`src/rtl/arcsine_pkg.sv`:
```
// Shared types, widths and Q8.8 constants for the arcsine block.
package arcsine_pkg;

    localparam int unsigned DATA_W = 16;
    localparam int unsigned FRAC_W = 8;
    localparam int unsigned COEF_W = 8;
    localparam int unsigned K_W    = 3;
    localparam int unsigned PROD_W = 32;
    localparam int unsigned K_LAST = 7;

    localparam logic [DATA_W-1:0] ONE  = 16'h0100;
    localparam logic [DATA_W-1:0] PI_2 = 16'h0192;

    typedef enum logic [2:0] {
        S_IDLE,
        S_START,
        S_LOAD,
        S_MUL1,
        S_MUL2,
        S_ADD,
        S_CHECK
    } state_e;

    // Q8.8 multiply: full product, keep bits [23:8], truncating.
    function automatic logic [DATA_W-1:0] q_mul(input logic [DATA_W-1:0] a,
                                                input logic [DATA_W-1:0] b);
        return DATA_W'((PROD_W'(a) * PROD_W'(b)) >> FRAC_W);
    endfunction

endpackage

```
`src/rtl/arcsine_if.sv`:
```
// Request/result bundle between a requester and the arcsine unit.
interface arcsine_if;
    import arcsine_pkg::*;

    logic              start;
    logic [DATA_W-1:0] x1;
    logic [COEF_W-1:0] y;
    logic [DATA_W-1:0] z;
    logic              ready;

    modport master (output start, x1, y, input z, ready);
    modport slave  (input start, x1, y, output z, ready);

endinterface

```
`src/rtl/arcsine_coef_rom.sv`:
```
// Series coefficients (2k-1)^2/((2k)(2k+1)) in Q0.8, indexed by iteration k.
module arcsine_coef_rom
    import arcsine_pkg::*;
(
    input  logic [K_W-1:0]    k_i,
    output logic [COEF_W-1:0] coef_c
);

    always_comb begin
        coef_c = '0;
        unique case (k_i)
            3'd1:    coef_c = 8'h2B;
            3'd2:    coef_c = 8'h73;
            3'd3:    coef_c = 8'h98;
            3'd4:    coef_c = 8'hAE;
            3'd5:    coef_c = 8'hBD;
            3'd6:    coef_c = 8'hC7;
            3'd7:    coef_c = 8'hCE;
            default: coef_c = '0;
        endcase
    end

endmodule

```
`src/rtl/arcsine.sv`:
```
// Taylor-series arcsine of a Q8.8 operand in [0,1]; one series term per four cycles.
module arcsine
    import arcsine_pkg::*;
(
    input  logic     clk,
    input  logic     rst,
    arcsine_if.slave bus
);

    state_e            state_q, state_d;
    logic [DATA_W-1:0] x2_q, term_q, z_q;
    logic [COEF_W-1:0] yreg_q;
    logic [K_W-1:0]    k_q;
    logic              ready_q;

    logic [COEF_W-1:0] coef;
    logic [DATA_W-1:0] x2_prod, mul1_prod, mul2_prod;
    logic              sat_c, stop_c;
    logic              load_c, mul1_c, mul2_c, add_c, next_c;

    arcsine_coef_rom u_coef_rom (
        .k_i    (k_q),
        .coef_c (coef)
    );

    assign x2_prod   = q_mul(bus.x1, bus.x1);
    assign mul1_prod = q_mul(term_q, x2_q);
    assign mul2_prod = q_mul(term_q, DATA_W'(coef));

    assign sat_c  = (bus.x1 >= ONE);
    // Stop once the newest term falls below threshold, or after the last coefficient.
    assign stop_c = ((term_q[DATA_W-1:FRAC_W] == '0) && (term_q[FRAC_W-1:0] < yreg_q))
                  || (k_q == K_W'(K_LAST));

    always_ff @(posedge clk) begin
        if (rst) begin
            state_q <= S_IDLE;
        end else begin
            state_q <= state_d;
        end
    end

    always_comb begin
        state_d = state_q;
        unique case (state_q)
            S_IDLE:  if (bus.start)  state_d = S_START;
            S_START: if (!bus.start) state_d = S_LOAD;
            S_LOAD:  state_d = sat_c ? S_IDLE : S_MUL1;
            S_MUL1:  state_d = S_MUL2;
            S_MUL2:  state_d = S_ADD;
            S_ADD:   state_d = S_CHECK;
            S_CHECK: state_d = stop_c ? S_IDLE : S_MUL1;
            default: state_d = S_IDLE;
        endcase
    end

    always_comb begin
        load_c = 1'b0;
        mul1_c = 1'b0;
        mul2_c = 1'b0;
        add_c  = 1'b0;
        next_c = 1'b0;
        unique case (state_q)
            S_LOAD:  load_c = 1'b1;
            S_MUL1:  mul1_c = 1'b1;
            S_MUL2:  mul2_c = 1'b1;
            S_ADD:   add_c  = 1'b1;
            S_CHECK: next_c = !stop_c;
            default: ;
        endcase
    end

    // term_q also serves as the latched operand x: it holds x1 until the first MUL1.
    always_ff @(posedge clk) begin
        if (rst) begin
            x2_q    <= '0;
            term_q  <= '0;
            z_q     <= '0;
            yreg_q  <= '0;
            k_q     <= '0;
            ready_q <= 1'b1;
        end else begin
            ready_q <= (state_d == S_IDLE);
            if (load_c) begin
                x2_q   <= x2_prod;
                term_q <= bus.x1;
                yreg_q <= bus.y;
                k_q    <= K_W'(1);
                z_q    <= sat_c ? PI_2 : bus.x1;
            end else if (mul1_c) begin
                term_q <= mul1_prod;
            end else if (mul2_c) begin
                term_q <= mul2_prod;
            end else if (add_c) begin
                z_q <= z_q + term_q;
            end else if (next_c) begin
                k_q <= k_q + K_W'(1);
            end
        end
    end

    assign bus.z     = z_q;
    assign bus.ready = ready_q;

endmodule

```
`src/flat_wrapper.sv`:
```
// flat-port wrapper written by rule: the top's interface ports become plain ports
module arcsine_flat import arcsine_pkg::*;
  (clk, rst, bus_start, bus_x1, bus_y, bus_z, bus_ready);
  arcsine_if bus_i ();
  input  logic clk;
  input  logic rst;
  input wire logic [$bits(bus_i.start)-1:0] bus_start;
  input wire logic [$bits(bus_i.x1)-1:0] bus_x1;
  input wire logic [$bits(bus_i.y)-1:0] bus_y;
  output wire logic [$bits(bus_i.z)-1:0] bus_z;
  output wire logic [$bits(bus_i.ready)-1:0] bus_ready;
  assign bus_i.start = bus_start;
  assign bus_i.x1 = bus_x1;
  assign bus_i.y = bus_y;
  assign bus_z = bus_i.z;
  assign bus_ready = bus_i.ready;
  arcsine u_core (.clk(clk), .rst(rst), .bus(bus_i));
endmodule
```
`config.mk`:
```
export PLATFORM = ihp-sg13g2
export DESIGN_NAME = arcsine_flat
export DESIGN_NICKNAME = d
export VERILOG_FILES = /design/src/rtl/arcsine_pkg.sv /design/src/rtl/arcsine_if.sv /design/src/rtl/arcsine_coef_rom.sv /design/src/rtl/arcsine.sv /design/src/flat_wrapper.sv
export SDC_FILE = /design/constraint.sdc
export NUM_CORES = 1
export LEC_CHECK = 0
export BUFFER_PORTS_ARGS = -buffer_cell sg13g2_buf_2
export CAP_MARGIN = 10
export CORE_ASPECT_RATIO = 1.75
export CORE_MARGIN = 22
export CORE_UTILIZATION = 47
export CTS_CLUSTER_SIZE = 5
export DETAILED_ROUTE_END_ITERATION = 10
export GPL_TIMING_DRIVEN = 1
export PLACE_DENSITY = 0.7
export SLEW_MARGIN = 25
export SYNTH_ARGS = -nofsm -noshare
export SYNTH_HDL_FRONTEND = slang
export SYNTH_SLANG_ARGS = --single-unit
```
`constraint.sdc`:
```
create_clock -name clk -period 4.8 [get_ports clk]
set_input_delay 0.48 -clock clk [delete_from_list [all_inputs] [get_ports clk]]
set_output_delay 0.48 -clock clk [all_outputs]
set_load 0.005 [all_outputs]
```
Word-level counts from Yosys, hierarchy flattened
Cells that the tools add are included.

word-level totals
  output and inout bits = 17
  memory bits (read-only) = 0
  input port bits = 27
  memories kept = 0
  latch bits = 0
  flip-flop bits (word level) = 63
  memory bits (writable) = 0

operators by class
  divide/modulo/power cells = 0
  bitwise operators = 3
  multiplexer cells = 24
  $mul = 3
  add/sub/neg operators = 2
  reduce and logical (&&, ||, !) cells = 13
  shift operators = 0
  order comparisons = 2
  equality and inequality tests = 16

operator list
  kind                 number
  $mux 16              8
  $pmux 8 s7           1
  $mul 16x16->24       2
  $mul 16x8->24        1
  $eq 3x3->1 const B   7
  $pmux 3 s7           1
  $add 16x16->16       1
  $ge 16x9->1 const B  1
  $eq 3x2->1 const B   4
  $mux 1               10
  $logic_not 8->1      1
  $lt 8x8->1           1
  $reduce_and 4->1     2
  $eq 3x1->1 const B   2
  $logic_not 3->1      2
  $mux 3               2
  $ne 2x1->1 const B   3
  $mux 2               2
  $reduce_bool 2->1    2
  $add 3x1->3 const B  1
  $not 1->1            3
  $reduce_and 3->1     1
  $reduce_bool 3->1    1
  $reduce_or 2->1      1
  3 further kinds      3

Depth between registers and ports, before layout
Gate-level depths: netlist of run 1.

  depth in word-level cells = 10
  mapped depth = 31

Cells and area by module
A second synthesis of run 1 with hierarchy kept.

second synthesis, totals
  cell total of the unflattened synthesis = 4411
  area total of the unflattened synthesis = 47326.1 um^2

by module, submodules not included
  module            sequential area each (um^2)  times used  cells each  area each (um^2)
  arcsine           3086.3                       1           4397        47179.2
  arcsine_coef_rom  0.0                          1           14          147.0

Worst setup path after synthesis of run 1
OpenSTA, ideal clock, no wires.

  path kind = flip-flop to flip-flop
  from = register u_core.term_q[3]
  to = register u_core.term_q[14]
  arrival time = 3.679 ns
  setup time = 0.138 ns
  buffers on the path = 7
  cell stages (with the launch flop) = 31
  slack = 0.983 ns
  data required time = 4.662 ns
  path through = dfrbpq_1 -> buf_4 -> buf_8 -> nand2_2 -> xor2_1 -> xnor2_1 -> xnor2_1 -> xnor2_1 -> buf_2 -> mux2_1 -> or4_1 -> xnor2_1 -> or3_1 -> buf_1 -> and2_1 -> buf_1 -> a221oi_1 -> a221oi_1 -> buf_4 -> nor4_1 -> or4_1 -> buf_2 -> nor4_1 -> or4_1 -> a21oi_2 -> a21oi_2 -> o21ai_1 -> nor2b_1 -> mux2_1 -> or4_1 -> a221oi_1

on the way
  word-level cells in the longest chain between the ends = 4

RTL lines
  element                   line               text
  start: declaration        arcsine.sv:11      logic [DATA_W-1:0] x2_q, term_q, z_q;
  start signal: assignment  arcsine.sv:86      term_q <= bus.x1;
  start signal: assignment  arcsine.sv:91      term_q <= mul1_prod;
  start signal: assignment  arcsine.sv:93      term_q <= mul2_prod;
  $mul 16x8->24             arcsine_pkg.sv:27  return DATA_W'((PROD_W'(a) * PROD_W'(b)) >> FRAC_W);
  $mux 16                   arcsine.sv:92      end else if (mul2_c) begin
  $mux 16 *                 arcsine.sv:90      end else if (mul1_c) begin
  $mux 16 *                 arcsine.sv:84      if (load_c) begin

Every way passes the cells marked *; elsewhere a longest branch is shown, timed or not. The select of a mux whose other input is x is not followed.
A chain may end at the register's enable or synchronous reset.

Final worst setup path of run 1
  from = register u_core.x2_q[3]
  to = register u_core.term_q[14]

on the way
  word-level cells in the longest chain between the ends = 3

RTL lines
  element                   line               text
  start: declaration        arcsine.sv:11
  start signal: assignment  arcsine.sv:85      x2_q <= x2_prod;
  $mul 16x16->24            arcsine_pkg.sv:27
  $mux 16                   arcsine.sv:90
  $mux 16                   arcsine.sv:84

No other way between the ends.

==> key figures, run 1 <==
Placement
  • Setup Slack @ Placement: approximately 300 ps
  • Port bufs: 43
  • Dpl hpwl: roughly 110,000 um
  • Placer Congestion: between 0.5 and 0.6

Power and ir drop
  • Leak: roughly 3600 nW
  • Ratio of total power to cell area: around 84 nW/um2
  • Max IR drop VDD: ~3.6 mV

Finish
  • Share of cells above drive strength 1: 2.290%
  • N_diodes: 0
  • Area grow syn2layout: -0.1143%
  • Net count, final: 4,744

Routing
  • Drt first pass iters: 5
  • Wire length on Metal3: approximately 39,000 um
  • Routed Antenna Nets: 0
  • Routed length per placed instance: 26.11 um
  • Vias: 31,980
  • DRC Markers: 0
  • Total Wirelength: around 120,000 um
  • Metal4 WL post-DR: around 20,000 um
  • WL Metal2: 63,930 um
  • Mean number of vias per cell: between 6 and 7
  • Starting DRT DRC Count: roughly 3,300

Floorplanning
  • IO Pins: 44
  • Die width: between 200 and 300 um
  • # Taps: 0
  • Die Ht: approximately 470 um
  • Starting density of the core: between 40% and 50%
  • Die area: 136,200 um2
  • Row Count: 113
  • Core Region: approximately 100,000 um2

Worst setup path
  • FF-to-FF End: u_core.term_q[14]
  • CP endpoint kind: flip-flop
  • Worst-path maximum fanout: 7
  • R2R Setup Slk: about 300 ps
  • Critical Path Source Type: flip-flop
  • End of the critical path: u_core.term_q[14]
  • Critical path class: flip-flop to flip-flop
  • Crit path DAT: between 4000 and 5000 ps
  • Worst r2r path cells: 23
  • Critical Path Start: u_core.x2_q[3]
  • FF-to-FF Start: u_core.x2_q[3]
  • CP required: 4890 ps

Timing
  • Worst Clk Skew: between 10 and 15 ps
  • F_max: around 0.22 GHz
  • Min cycle time layout: ~4500 ps
  • Slew margin rel.: roughly three quarters
  • Min Hold Slack: 302.1 ps
  • Tightest Pin Transition: 604.1 ps
  • Final setup fails: 0
  • RSZ-0062 raised after global routing: true
  • Max-fanout violation count: 1
  • Final Hold Fails: 0
  • Tcrit/Tclk final: about 94%
  • Final WS setup: 296.9 ps
  • Slew Limit Fails: 0

GRT
  • First-pass GRT wire length: between 150,000 and 200,000 um
  • Pin count of the biggest net entering global routing: 17
  • Gr usage total: 11.53%
  • Vias in the first global route: about 27,000
  • Initial antenna violation count: 0
  • Final global-route overflow total: 0

Logic synthesis
  • Dominant synthesized flop cell: dfrbpq_1
  • Synth area leader: xnor2_1
  • Top cells by count, synth: nand2_1 (732), xnor2_1 (582), o21ai_1 (538), a21oi_1 (367), nor2_1 (361)
  • Seq/Total Area, Yosys: roughly 6.3%
  • Most instantiated library cell after synthesis: nand2_1
  • Yosys Warn Count: 1
  • Post-synthesis cell area: approximately 50,000 um2
  • Synth unique cells: 36
  • Area contributors post-synth: xnor2_1 (17%), nand2_1 (11%), o21ai_1 (9.9%)
  • Flops & latches, synth: 63
  • Yosys top cell area share: 17.17%
  • Syn avg cell area: 10.46 um2
  • Cells after Synth: between 4,000 and 5,000

CTS
  • Hold_buf cts: 0
  • Worst-Skew Late Latency: around 230 ps
  • CTS tree: done
  • Clock sinks: 63
  • Htree depth: 4
  • CTS root buf: buf_16
  • Clk buf depth: 2
  • Number of CTS-inserted buffers: 17
  • Worst-path clk slew: around 20 ps

Run status
  • Failing checks: fanout limit
  • Run status: complete, but fails checks

Job
  • Max cap viols: 0

Worst hold path
  • Hold/Removal Path Class: flip-flop to flip-flop
  • Critical hold path startpoint: u_core.yreg_q[0]
==> how the worst min path moves through the flow <==
stage                             to  slack, ps  cells past startpoint
floorplan           u_core.yreg_q[5]        280                      2
global placement    u_core.yreg_q[0]        300                      2
detailed placement  u_core.yreg_q[0]        300                      2
CTS                 u_core.yreg_q[0]        310                      2
global route        u_core.yreg_q[3]        330                      2
finish              u_core.yreg_q[0]        300                      2
==> cell usage in the layout, fill, tap and decap left out, types with 9 or more instances in the layout <==
cell type,instances
or2_1,116
and4_1,14
xor2_1,210
mux2_1,42
or3_1,16
a21oi_1,367
buf_16,17
nor2b_1,97
dfrbpq_1,63
buf_2,74
inv_1,131
xnor2_1,582
nand3b_1,29
tiehi,63
nand2b_1,111
a221oi_1,95
or4_1,9
and2_1,145
nor4_1,25
nand3_1,99
nor2_1,361
nand2_1,732
nor3_1,83
a21o_1,129
and3_1,23
nand4_1,43
a22oi_1,118
buf_1,367
o21ai_1,538
==> power breakdown <==
group	internal (W)	total, W	switching [W]
combinational	0.00107	0.00263	0.00156
sequential	0.000742	0.000770	0.0000273
clock	0.000510	0.000732	0.000219
==> what timing repair did <==
action                     4_1_cts  5_1_grt
setup endpoints to repair        0        5
setup buffers                    0        5
resized for setup                0        3
==> per-stage QoR <==
| step | cell area, um2 | std cells | total power (W) | setup TNS, ps | utilization (%) |
|---|---|---|---|---|---|
| 2_1_floorplan | 49640 | 4766 | 0.002911 | 0 | - |
| 3_3_place_gp | 48300 | 4693 | 0.003343 | 0 | 46.28 |
| 3_5_place_dp | 48300 | 4693 | 0.003381 | 0 | 46.28 |
| 4_1_cts | 49080 | 4711 | 0.004119 | 0 | 47.03 |
| 5_1_grt | 49140 | 4716 | 0.004436 | -87.33 | 47.08 |
| 6_report | 49140 | 4716 | 0.004136 | 0 | 47.08 |
==> cell type report <==
type / count / area (um2)
clock inverters: 1 / 5.443
repair buffers: 442 / 3358
inverters: 133 / 729.4
multi-input cells: 3997 / 40730
tie cells: 63 / 457.2
clock buffers: 17 / 771.1
fillers: 6824 / 55220
flip-flops and latches: 63 / 3086
==> routing by layer <==
metal	vias to the layer above	global-route usage [%]	part of all wire, %
Metal1	15630	-	-
Metal2	14190	33.97	52
Metal3	2128	12.30	31
Metal4	30	2.650	17
Metal5	-	0	0.11
==> state kept, by name, indices dropped and copies added (netlist names) <==
signal,flops
u_core.bus.ready,1
u_core.term_q,16
u_core.yreg_q,8
u_core.x2_q,16
u_core.bus.z,16
u_core.state_q,3
u_core.k_q,3
==> critical path, stage by stage, from the launching register on <==
cell and delay [ps]:
dfrbpq_1 250, buf_1 190, nand2_1 140, xor2_1 170
xor2_1 220, xnor2_1 300, xnor2_1 180, xnor2_1 130
xnor2_1 150, xor2_1 180, xor2_1 210, nand2_1 90
a221oi_1 330, nor4_1 130, or4_1 320, nor4_1 180
or4_1 160, a21oi_2 100, a21oi_2 130, o21ai_1 120
nor2b_1 130, mux2_1 190, or4_1 190, a221oi_1 140
==> cell families after synthesis <==
family                 synth area share (%)
AO/OA/AOI/OAI                         25.49
multiplexers                          1.549
AND/OR/NAND/NOR                       32.38
other                               0.01475
XOR/XNOR                              23.37
flip-flops                            6.275
buffers and inverters                 10.92
No activity file was read; power rests on OpenSTA's default activity.
==> inputs of run 2 (changes only) <==
==> constraint.sdc (replaced) <==
create_clock -name clk -period 4.8 [get_ports clk]
set_input_delay 0 -clock clk [delete_from_list [all_inputs] [get_ports clk]]
set_output_delay 0 -clock clk [all_outputs]
set_load 0.005 [all_outputs]
==> run 2 against run 1 <==
The run still ends with fanout limit unresolved. Non-clock buffer count increased by 23. Die area unchanged. Clock power increased by 1%. Sequential share of layout area about the same. Clock skew decreased by 1.3 ps. Power decreased by 0.24%. Critical path depth increased by 2. Hold slack got worse by 180 ps. Via count increased by 0.63%. Largest cell class unchanged. Largest power group unchanged.
==> key figures, run 2 (synthesis gave the netlist of run 1 again) <==
Finish
  • Multi-input gate area: 40,740 um2 (about the same)
  • Net count, final: 4,767 (+0.48%)
  • Layout fillers: 6,827 (+0.044%)
  • Most common cell after layout, fill and taps aside: nand2_1
  • Post-route cell area: 49,390 um2 (+0.51%)
  • Share of cells above drive strength 1: 2.321% (+0.031 points)
  • Post-Route Utilization: 47.33% (+0.24 points)
  • Most frequent cells in the layout: nand2_1 (732), xnor2_1 (582), o21ai_1 (538)
  • N_diodes: 0 (unchanged)
  • Area grow syn2layout: 0.3984%
  • Sequential cell area: 3086 um2 (unchanged)
  • Finished Layout Cells: 4,739 (+0.49%)

GRT
  • Final global-route overflow total: 0 (unchanged)
  • Pin count of the biggest net entering global routing: 17 (unchanged)
  • Initial antenna violation count: 0 (unchanged)
  • Vias in the first global route: 27,890 (+2.2%)
  • Gr usage total: 11.47% (-0.053 points)
  • First-pass GRT wire length: 186,400 um (-0.21%)

Placement
  • Setup Slack @ Placement: 236.4 ps (-63.23 ps)
  • Dpl hpwl: 104,400 um (-1.0%)
  • Placer Congestion: 0.5806 (+1.0%)
  • Dpl cells: 4,687 (-0.13%)
  • Placed Area: 48,240 um2 (-0.12%)
  • Port bufs: 43 (unchanged)

Routing
  • Routed Antenna Nets: 0 (unchanged)
  • Drt first pass iters: 5 (unchanged)
  • Routed length per placed instance: 25.88 um (-0.89%)
  • Metal4 WL post-DR: 20,880 um (+1.8%)
  • Total Wirelength: 122,600 um (-0.41%)
  • DRC Markers: 0 (unchanged)
  • Mean number of vias per cell: 6.791 (+0.14%)
  • Starting DRT DRC Count: 3,002 (-8.6%)
  • WL Metal2: 62,120 um (-2.8%)
  • Wire length on Metal3: 39,480 um (+2.4%)
  • Vias: 32,180 (+0.63%)

Worst setup path
  • Bufs and invs on worst path: 3 (+2)
  • FF-to-FF Start: u_core.x2_q[9]
  • CP required: 4880 ps (about the same)
  • Critical Path Start: u_core.x2_q[9]
  • CP endpoint kind: flip-flop
  • Top delay family on crit path: simple AND/OR/NAND/NOR gates
  • Critical Path Source Type: flip-flop
  • Cell mode on critical path: xnor2_1
  • Slowest cell on crit path: or4_1
  • Worst path max stage delay: 270 ps (-60 ps)
  • Worst-path maximum fanout: 8 (+1)
  • Critical path class: flip-flop to flip-flop
  • Crit path DAT: 4520 ps (-70 ps)

Timing
  • Tcrit/Tclk final: 92.34% (-1.5 points)
  • Final WS setup: 367.6 ps (+70.70 ps)
  • Tightest Pin Transition: 648.5 ps (+44.39 ps)
  • Worst Clk Skew: 12.17 ps (-1.263 ps)
  • Final setup fails: 0 (unchanged)
  • RSZ-0062 raised after global routing: false
  • Slew Limit Fails: 0 (unchanged)
  • Final Hold Fails: 0 (unchanged)
  • Min cycle time layout: 4432 ps (-70.70 ps)
  • Slew margin rel.: 74.14% (-1.8 points)
  • TNS Setup: 0 ps (unchanged)
  • F_max: 0.2256 GHz (+1.6%)
  • Max-fanout violation count: 1 (unchanged)

CTS
  • Worst-path clk slew: 20 ps (about the same)
  • Htree depth: 4 (unchanged)
  • Clk buf depth: 2 (unchanged)
  • Clock sinks: 63 (unchanged)
  • CTS root buf: buf_16
  • CTS tree: done
  • Number of CTS-inserted buffers: 17 (unchanged)
  • Worst-Skew Late Latency: 230 ps (about the same)

Power and ir drop
  • Comb pwr share: 63.4% (-0.3 points)
  • Leak: 3562 nW (-0.55%)
  • Ratio of total power to cell area: 83.54 nW/um2 (-0.75%)
  • Seq pwr share: 18.7% (about the same)
  • Clock Power Share: 18.0% (+0.3 points)
  • Net Sw Frac: 43.75% (about the same)
  • Sw Pwr: 0.001805 W (-0.26%)
  • Max IR drop VDD: 6.835 mV (+88%)
  • P_int: 0.002317 W (-0.23%)

Floorplanning
  • Die width: 288.6 um (unchanged)
  • Starting density of the core: 47.14% (unchanged)
  • # Taps: 0 (unchanged)
  • Core Region: 104,400 um2 (unchanged)
  • Die Ht: 472.0 um (unchanged)
  • Die area: 136,200 um2 (unchanged)
  • Row Count: 113 (unchanged)
  • IO Pins: 44 (unchanged)

Run status
  • Run status: complete, but fails checks
  • Failing checks: fanout limit

Job
  • Max cap viols: 0 (unchanged)

Worst hold path
  • Critical hold path startpoint: rst
  • Hold/Removal Path Class: input pin to flip-flop
==> run 2: cell types whose count changed in the layout (fill, tap and decap cells not counted), sizes merged <==
cell and delta:
buf +14, dlygate4sd3 +9
==> run 2: area by class of cell <==
cell class                      instances  share of cell area (%)
Multi-Input combinational cell       3997                   82.48
Timing Repair Buffer                  465                   7.296
Sequential cell                        63                   6.249
Clock buffer                           17                   1.561
Inverter                              133                   1.477
Tie cell                               63                  0.9258
Clock inverter                          1                 0.01102
==> run 2: worst reg2reg max path, delay by kind of cell, from the launching register on <==
family	cells	stage delay, ps
compound gates	8	1120
xor+xnor	6	970
buf+inv	3	600
flops	1	230
mux	1	130
simple gates	7	1280
==> run 2: metal layers <==
| layer | global-route usage [%] | vias to the layer above | share of wire (%) |
|---|---|---|---|
| Metal5 | 0 | - | 0.13 |
| Metal4 | 2.780 | 40 | 17 |
| Metal3 | 12.74 | 2183 | 32 |
| Metal2 | 33.04 | 14280 | 51 |
| Metal1 | - | 15680 | - |
==> run 2: path summary, 6_finish.rpt <==
path / to / slack, ps / cells after the start
max reg2reg: u_core.term_q[14] / 370 / 25
max: u_core.term_q[14] / 370 / 25
min: u_core.bus.ready / 120 / 3
min reg2reg: u_core.yreg_q[5] / 310 / 2
==> run 2: through the flow <==
stage	hold WS [ps]	total power, W
2_1_floorplan	105.8	0.002911
3_3_place_gp	183.4	0.003314
3_5_place_dp	185.9	0.003365
4_1_cts	57.37	0.004115
5_1_grt	86.15	0.004437
6_report	123.9	0.004126
==> run 2: power by group through the flow <==
stage                     Sequential [W]  Clock [W]  Combinational, W
after floorplan                 0.000751          0           0.00216
after global placement          0.000775          0           0.00254
after detailed placement        0.000775          0           0.00259
after CTS                       0.000769   0.000745           0.00260
after global routing            0.000772   0.000767           0.00290
final                           0.000770   0.000742           0.00261
==> run 2: what timing repair did <==
| action | CTS | global route |
|---|---|---|
| endpoints found under the setup margin | 0 | 4 |
| setup buffers | 0 | 25 |
| hold endpoints to repair | 10 | 0 |
| resized for setup | 0 | 10 |
| hold buffers | 9 | 0 |
==> inputs of run 3 (changes only) <==
Settings changed: GPL_TIMING_DRIVEN 1 to 0.
==> run 3 against run 2 <==
The flow still finishes with violations (fanout limit). Non-clock buffer count rose by 465. Worst setup slack got worse by 290 ps. Design area rose by 10%. Global-route usage rose by 3.8 points. Final cell count rose by 9.8%. Sequential cell count did not move. Clock skew fell by 7.5 ps. Critical path depth rose by 6. Power rose by 13%. Clock power rose by 0.5%. Largest power group unchanged. Highest routed layer unchanged.
==> key figures, run 3 (synthesis gave the netlist of run 1 again) <==
Run status
  • Run status: complete, but fails checks
  • Failing checks: fanout limit

Floorplanning
  • Starting density of the core: 47.14% (unchanged)
  • IO Pins: 44 (unchanged)
  • Die area: 136,200 um2 (unchanged)
  • Die width: 288.6 um (unchanged)
  • # Taps: 0 (unchanged)
  • Row Count: 113 (unchanged)
  • Die Ht: 472.0 um (unchanged)
  • Core Region: 104,400 um2 (unchanged)

Worst setup path
  • CP endpoint kind: flip-flop
  • Critical path class: flip-flop to flip-flop
  • Critical Path Source Type: flip-flop
  • Worst path max stage delay: 300 ps (+30 ps)
  • Slowest cell on crit path: buf_1
  • Worst-path maximum fanout: 8 (unchanged)
  • CP required: 4900 ps (+20 ps)
  • Crit path DAT: 4820 ps (+300 ps)
  • Cell mode on critical path: buf_1

CTS
  • Clock sinks: 63 (unchanged)
  • CTS root buf: buf_16
  • CTS tree: done
  • Htree depth: 4 (unchanged)
  • Worst-Skew Late Latency: 230 ps (about the same)
  • Worst-path clk slew: 30 ps (about the same)
  • Clk buf depth: 2 (unchanged)
  • Number of CTS-inserted buffers: 17 (unchanged)

Power and ir drop
  • Max IR drop VDD: 14.86 mV (+120%)
  • Comb pwr share: 67.8% (+4.4 points)
  • Leak: 3317 nW (-6.9%)
  • Seq pwr share: 16.2% (-2.5 points)
  • Ratio of total power to cell area: 85.12 nW/um2 (+1.9%)
  • Net Sw Frac: 46.57% (+2.8 points)
  • P_int: 0.002477 W (+6.9%)
  • Clock Power Share: 16.1% (-1.9 points)
  • Sw Pwr: 0.002162 W (+20%)

Placement
  • Port bufs: 27 (-37%)
  • Dpl cells: 5,051 (+7.8%)
  • Placer Congestion: 0.6396 (+10%)
  • Setup Slack @ Placement: -982.4 ps (-1219 ps)
  • Dpl hpwl: 141,600 um (+36%)
  • Placed Area: 51,760 um2 (+7.3%)

Timing
  • Final Hold Fails: 0 (unchanged)
  • Slew margin rel.: 79.38% (+5.2 points)
  • TNS Setup: 0 ps (unchanged)
  • Worst Clk Skew: 4.633 ps (-7.536 ps)
  • Tightest Pin Transition: 517.1 ps (-131.4 ps)
  • Final setup fails: 0 (unchanged)
  • Min cycle time layout: 4726 ps (+294.0 ps)
  • F_max: 0.2116 GHz (-6.2%)
  • Final WS setup: 73.59 ps (-294.0 ps)
  • Max-fanout violation count: 1 (unchanged)
  • Tcrit/Tclk final: 98.47% (+6.1 points)
  • Slew Limit Fails: 0 (unchanged)

GRT
  • Initial antenna violation count: 0 (unchanged)
  • Final global-route overflow total: 0 (unchanged)
  • Gr usage total: 15.29% (+3.8 points)
  • Grt Metal2 use: 40.03% (+7.0 points)
  • Pin count of the biggest net entering global routing: 17 (unchanged)
  • Metal4 usage: 10.20% (+7.4 points)
  • Vias in the first global route: 30,560 (+9.5%)
  • First-pass GRT wire length: 233,200 um (+25%)
  • Metal3 usage: 15.03% (+2.3 points)
  • Grt peak-use layer: Metal2

Finish
  • Area grow syn2layout: 10.86%
  • Net count, final: 5,232 (+9.8%)
  • Most common cell after layout, fill and taps aside: nand2_1
  • Finished Layout Cells: 5,204 (+9.8%)
  • Post-route cell area: 54,530 um2 (+10%)
  • N_diodes: 0 (unchanged)
  • Multi-input gate area: 40,950 um2 (+0.53%)
  • Sequential cell area: 3088 um2 (about the same)
  • Share of cells above drive strength 1: 8.051% (+5.7 points)
  • Most frequent cells in the layout: nand2_1 (721), buf_1 (584), xnor2_1 (582)
  • Layout fillers: 6,646 (-2.7%)

Routing
  • Routed length per placed instance: 31.85 um (+23%)
  • Starting DRT DRC Count: 4,230 (+41%)
  • Vias: 36,050 (+12%)
  • Total Wirelength: 165,700 um (+35%)
  • Routed Antenna Nets: 0 (unchanged)
  • DRC Markers: 0 (unchanged)
  • Mean number of vias per cell: 6.928 (+2.0%)
  • Drt first pass iters: 6 (+1)

Worst hold path
  • Hold/Removal Path Class: input pin to flip-flop

Job
  • Max cap viols: 0 (unchanged)
[run 3: area by class of cell]
class,instances,area share [%]
Timing Repair Buffer,421,6.957
Multi-Input combinational cell,3997,75.09
Tie cell,63,0.8384
Buffer,509,8.677
Inverter,133,1.347
Sequential cell,63,5.663
Clock inverter,1,0.009981
Clock buffer,17,1.414
[run 3: final timing paths]
check	depth (start not counted)	start	to	slack, ps
min	4	bus_start	u_core.state_q[1]	70
min reg2reg	2	u_core.yreg_q[0]	u_core.yreg_q[0]	300
max reg2reg	31	u_core.k_q[0]	u_core.term_q[13]	70
max	31	u_core.k_q[0]	u_core.term_q[13]	70
[run 3: repair_timing]
| action | 4_1_cts | 5_1_grt |
|---|---|---|
| resized for setup | 88 | 145 |
| cloned | 0 | 0 |
| pin swaps | 39 | 105 |
| setup buffers | 54 | 74 |
| hold buffers | 8 | 0 |
| endpoints found under the setup margin | 20 | 14 |
| endpoints found under the hold margin | 8 | 0 |
[run 3: metrics by stage]
stage               power, W  utilization, %  hold slack (ps)
floorplan           0.002911               -            105.8
global placement    0.003608           47.80            178.4
detailed placement  0.003740           49.60            183.3
CTS                 0.004565           51.12            38.71
global route        0.004910           52.26            46.37
finish              0.004642           52.26            68.32
[run 3: worst max-delay path, delay by kind of cell (launching register included)]
kind,cells,cell delay (ps)
flops,1,190
compound gates,9,1350
buf+inv,9,1460
simple gates,9,1040
xor+xnor,4,570
[run 3: routing by layer]
metal | routed length (um) | part of all wire [%] | vias to the layer above
Metal1 | - | - | 16650
Metal2 | 72080 | 43 | 15880
Metal3 | 47180 | 28 | 3294
Metal4 | 45660 | 28 | 229
Metal5 | 816 | 0.49 | -
[run 3: power groups by stage]
| stage | Combinational (W) | Sequential, W | Clock, W |
|---|---|---|---|
| after detailed placement | 0.00298 | 0.000755 | 0 |
| final | 0.00315 | 0.000750 | 0.000746 |
| after global routing | 0.00339 | 0.000750 | 0.000770 |
| after CTS | 0.00307 | 0.000749 | 0.000745 |
| after floorplan | 0.00216 | 0.000751 | 0 |
| after global placement | 0.00285 | 0.000755 | 0 |
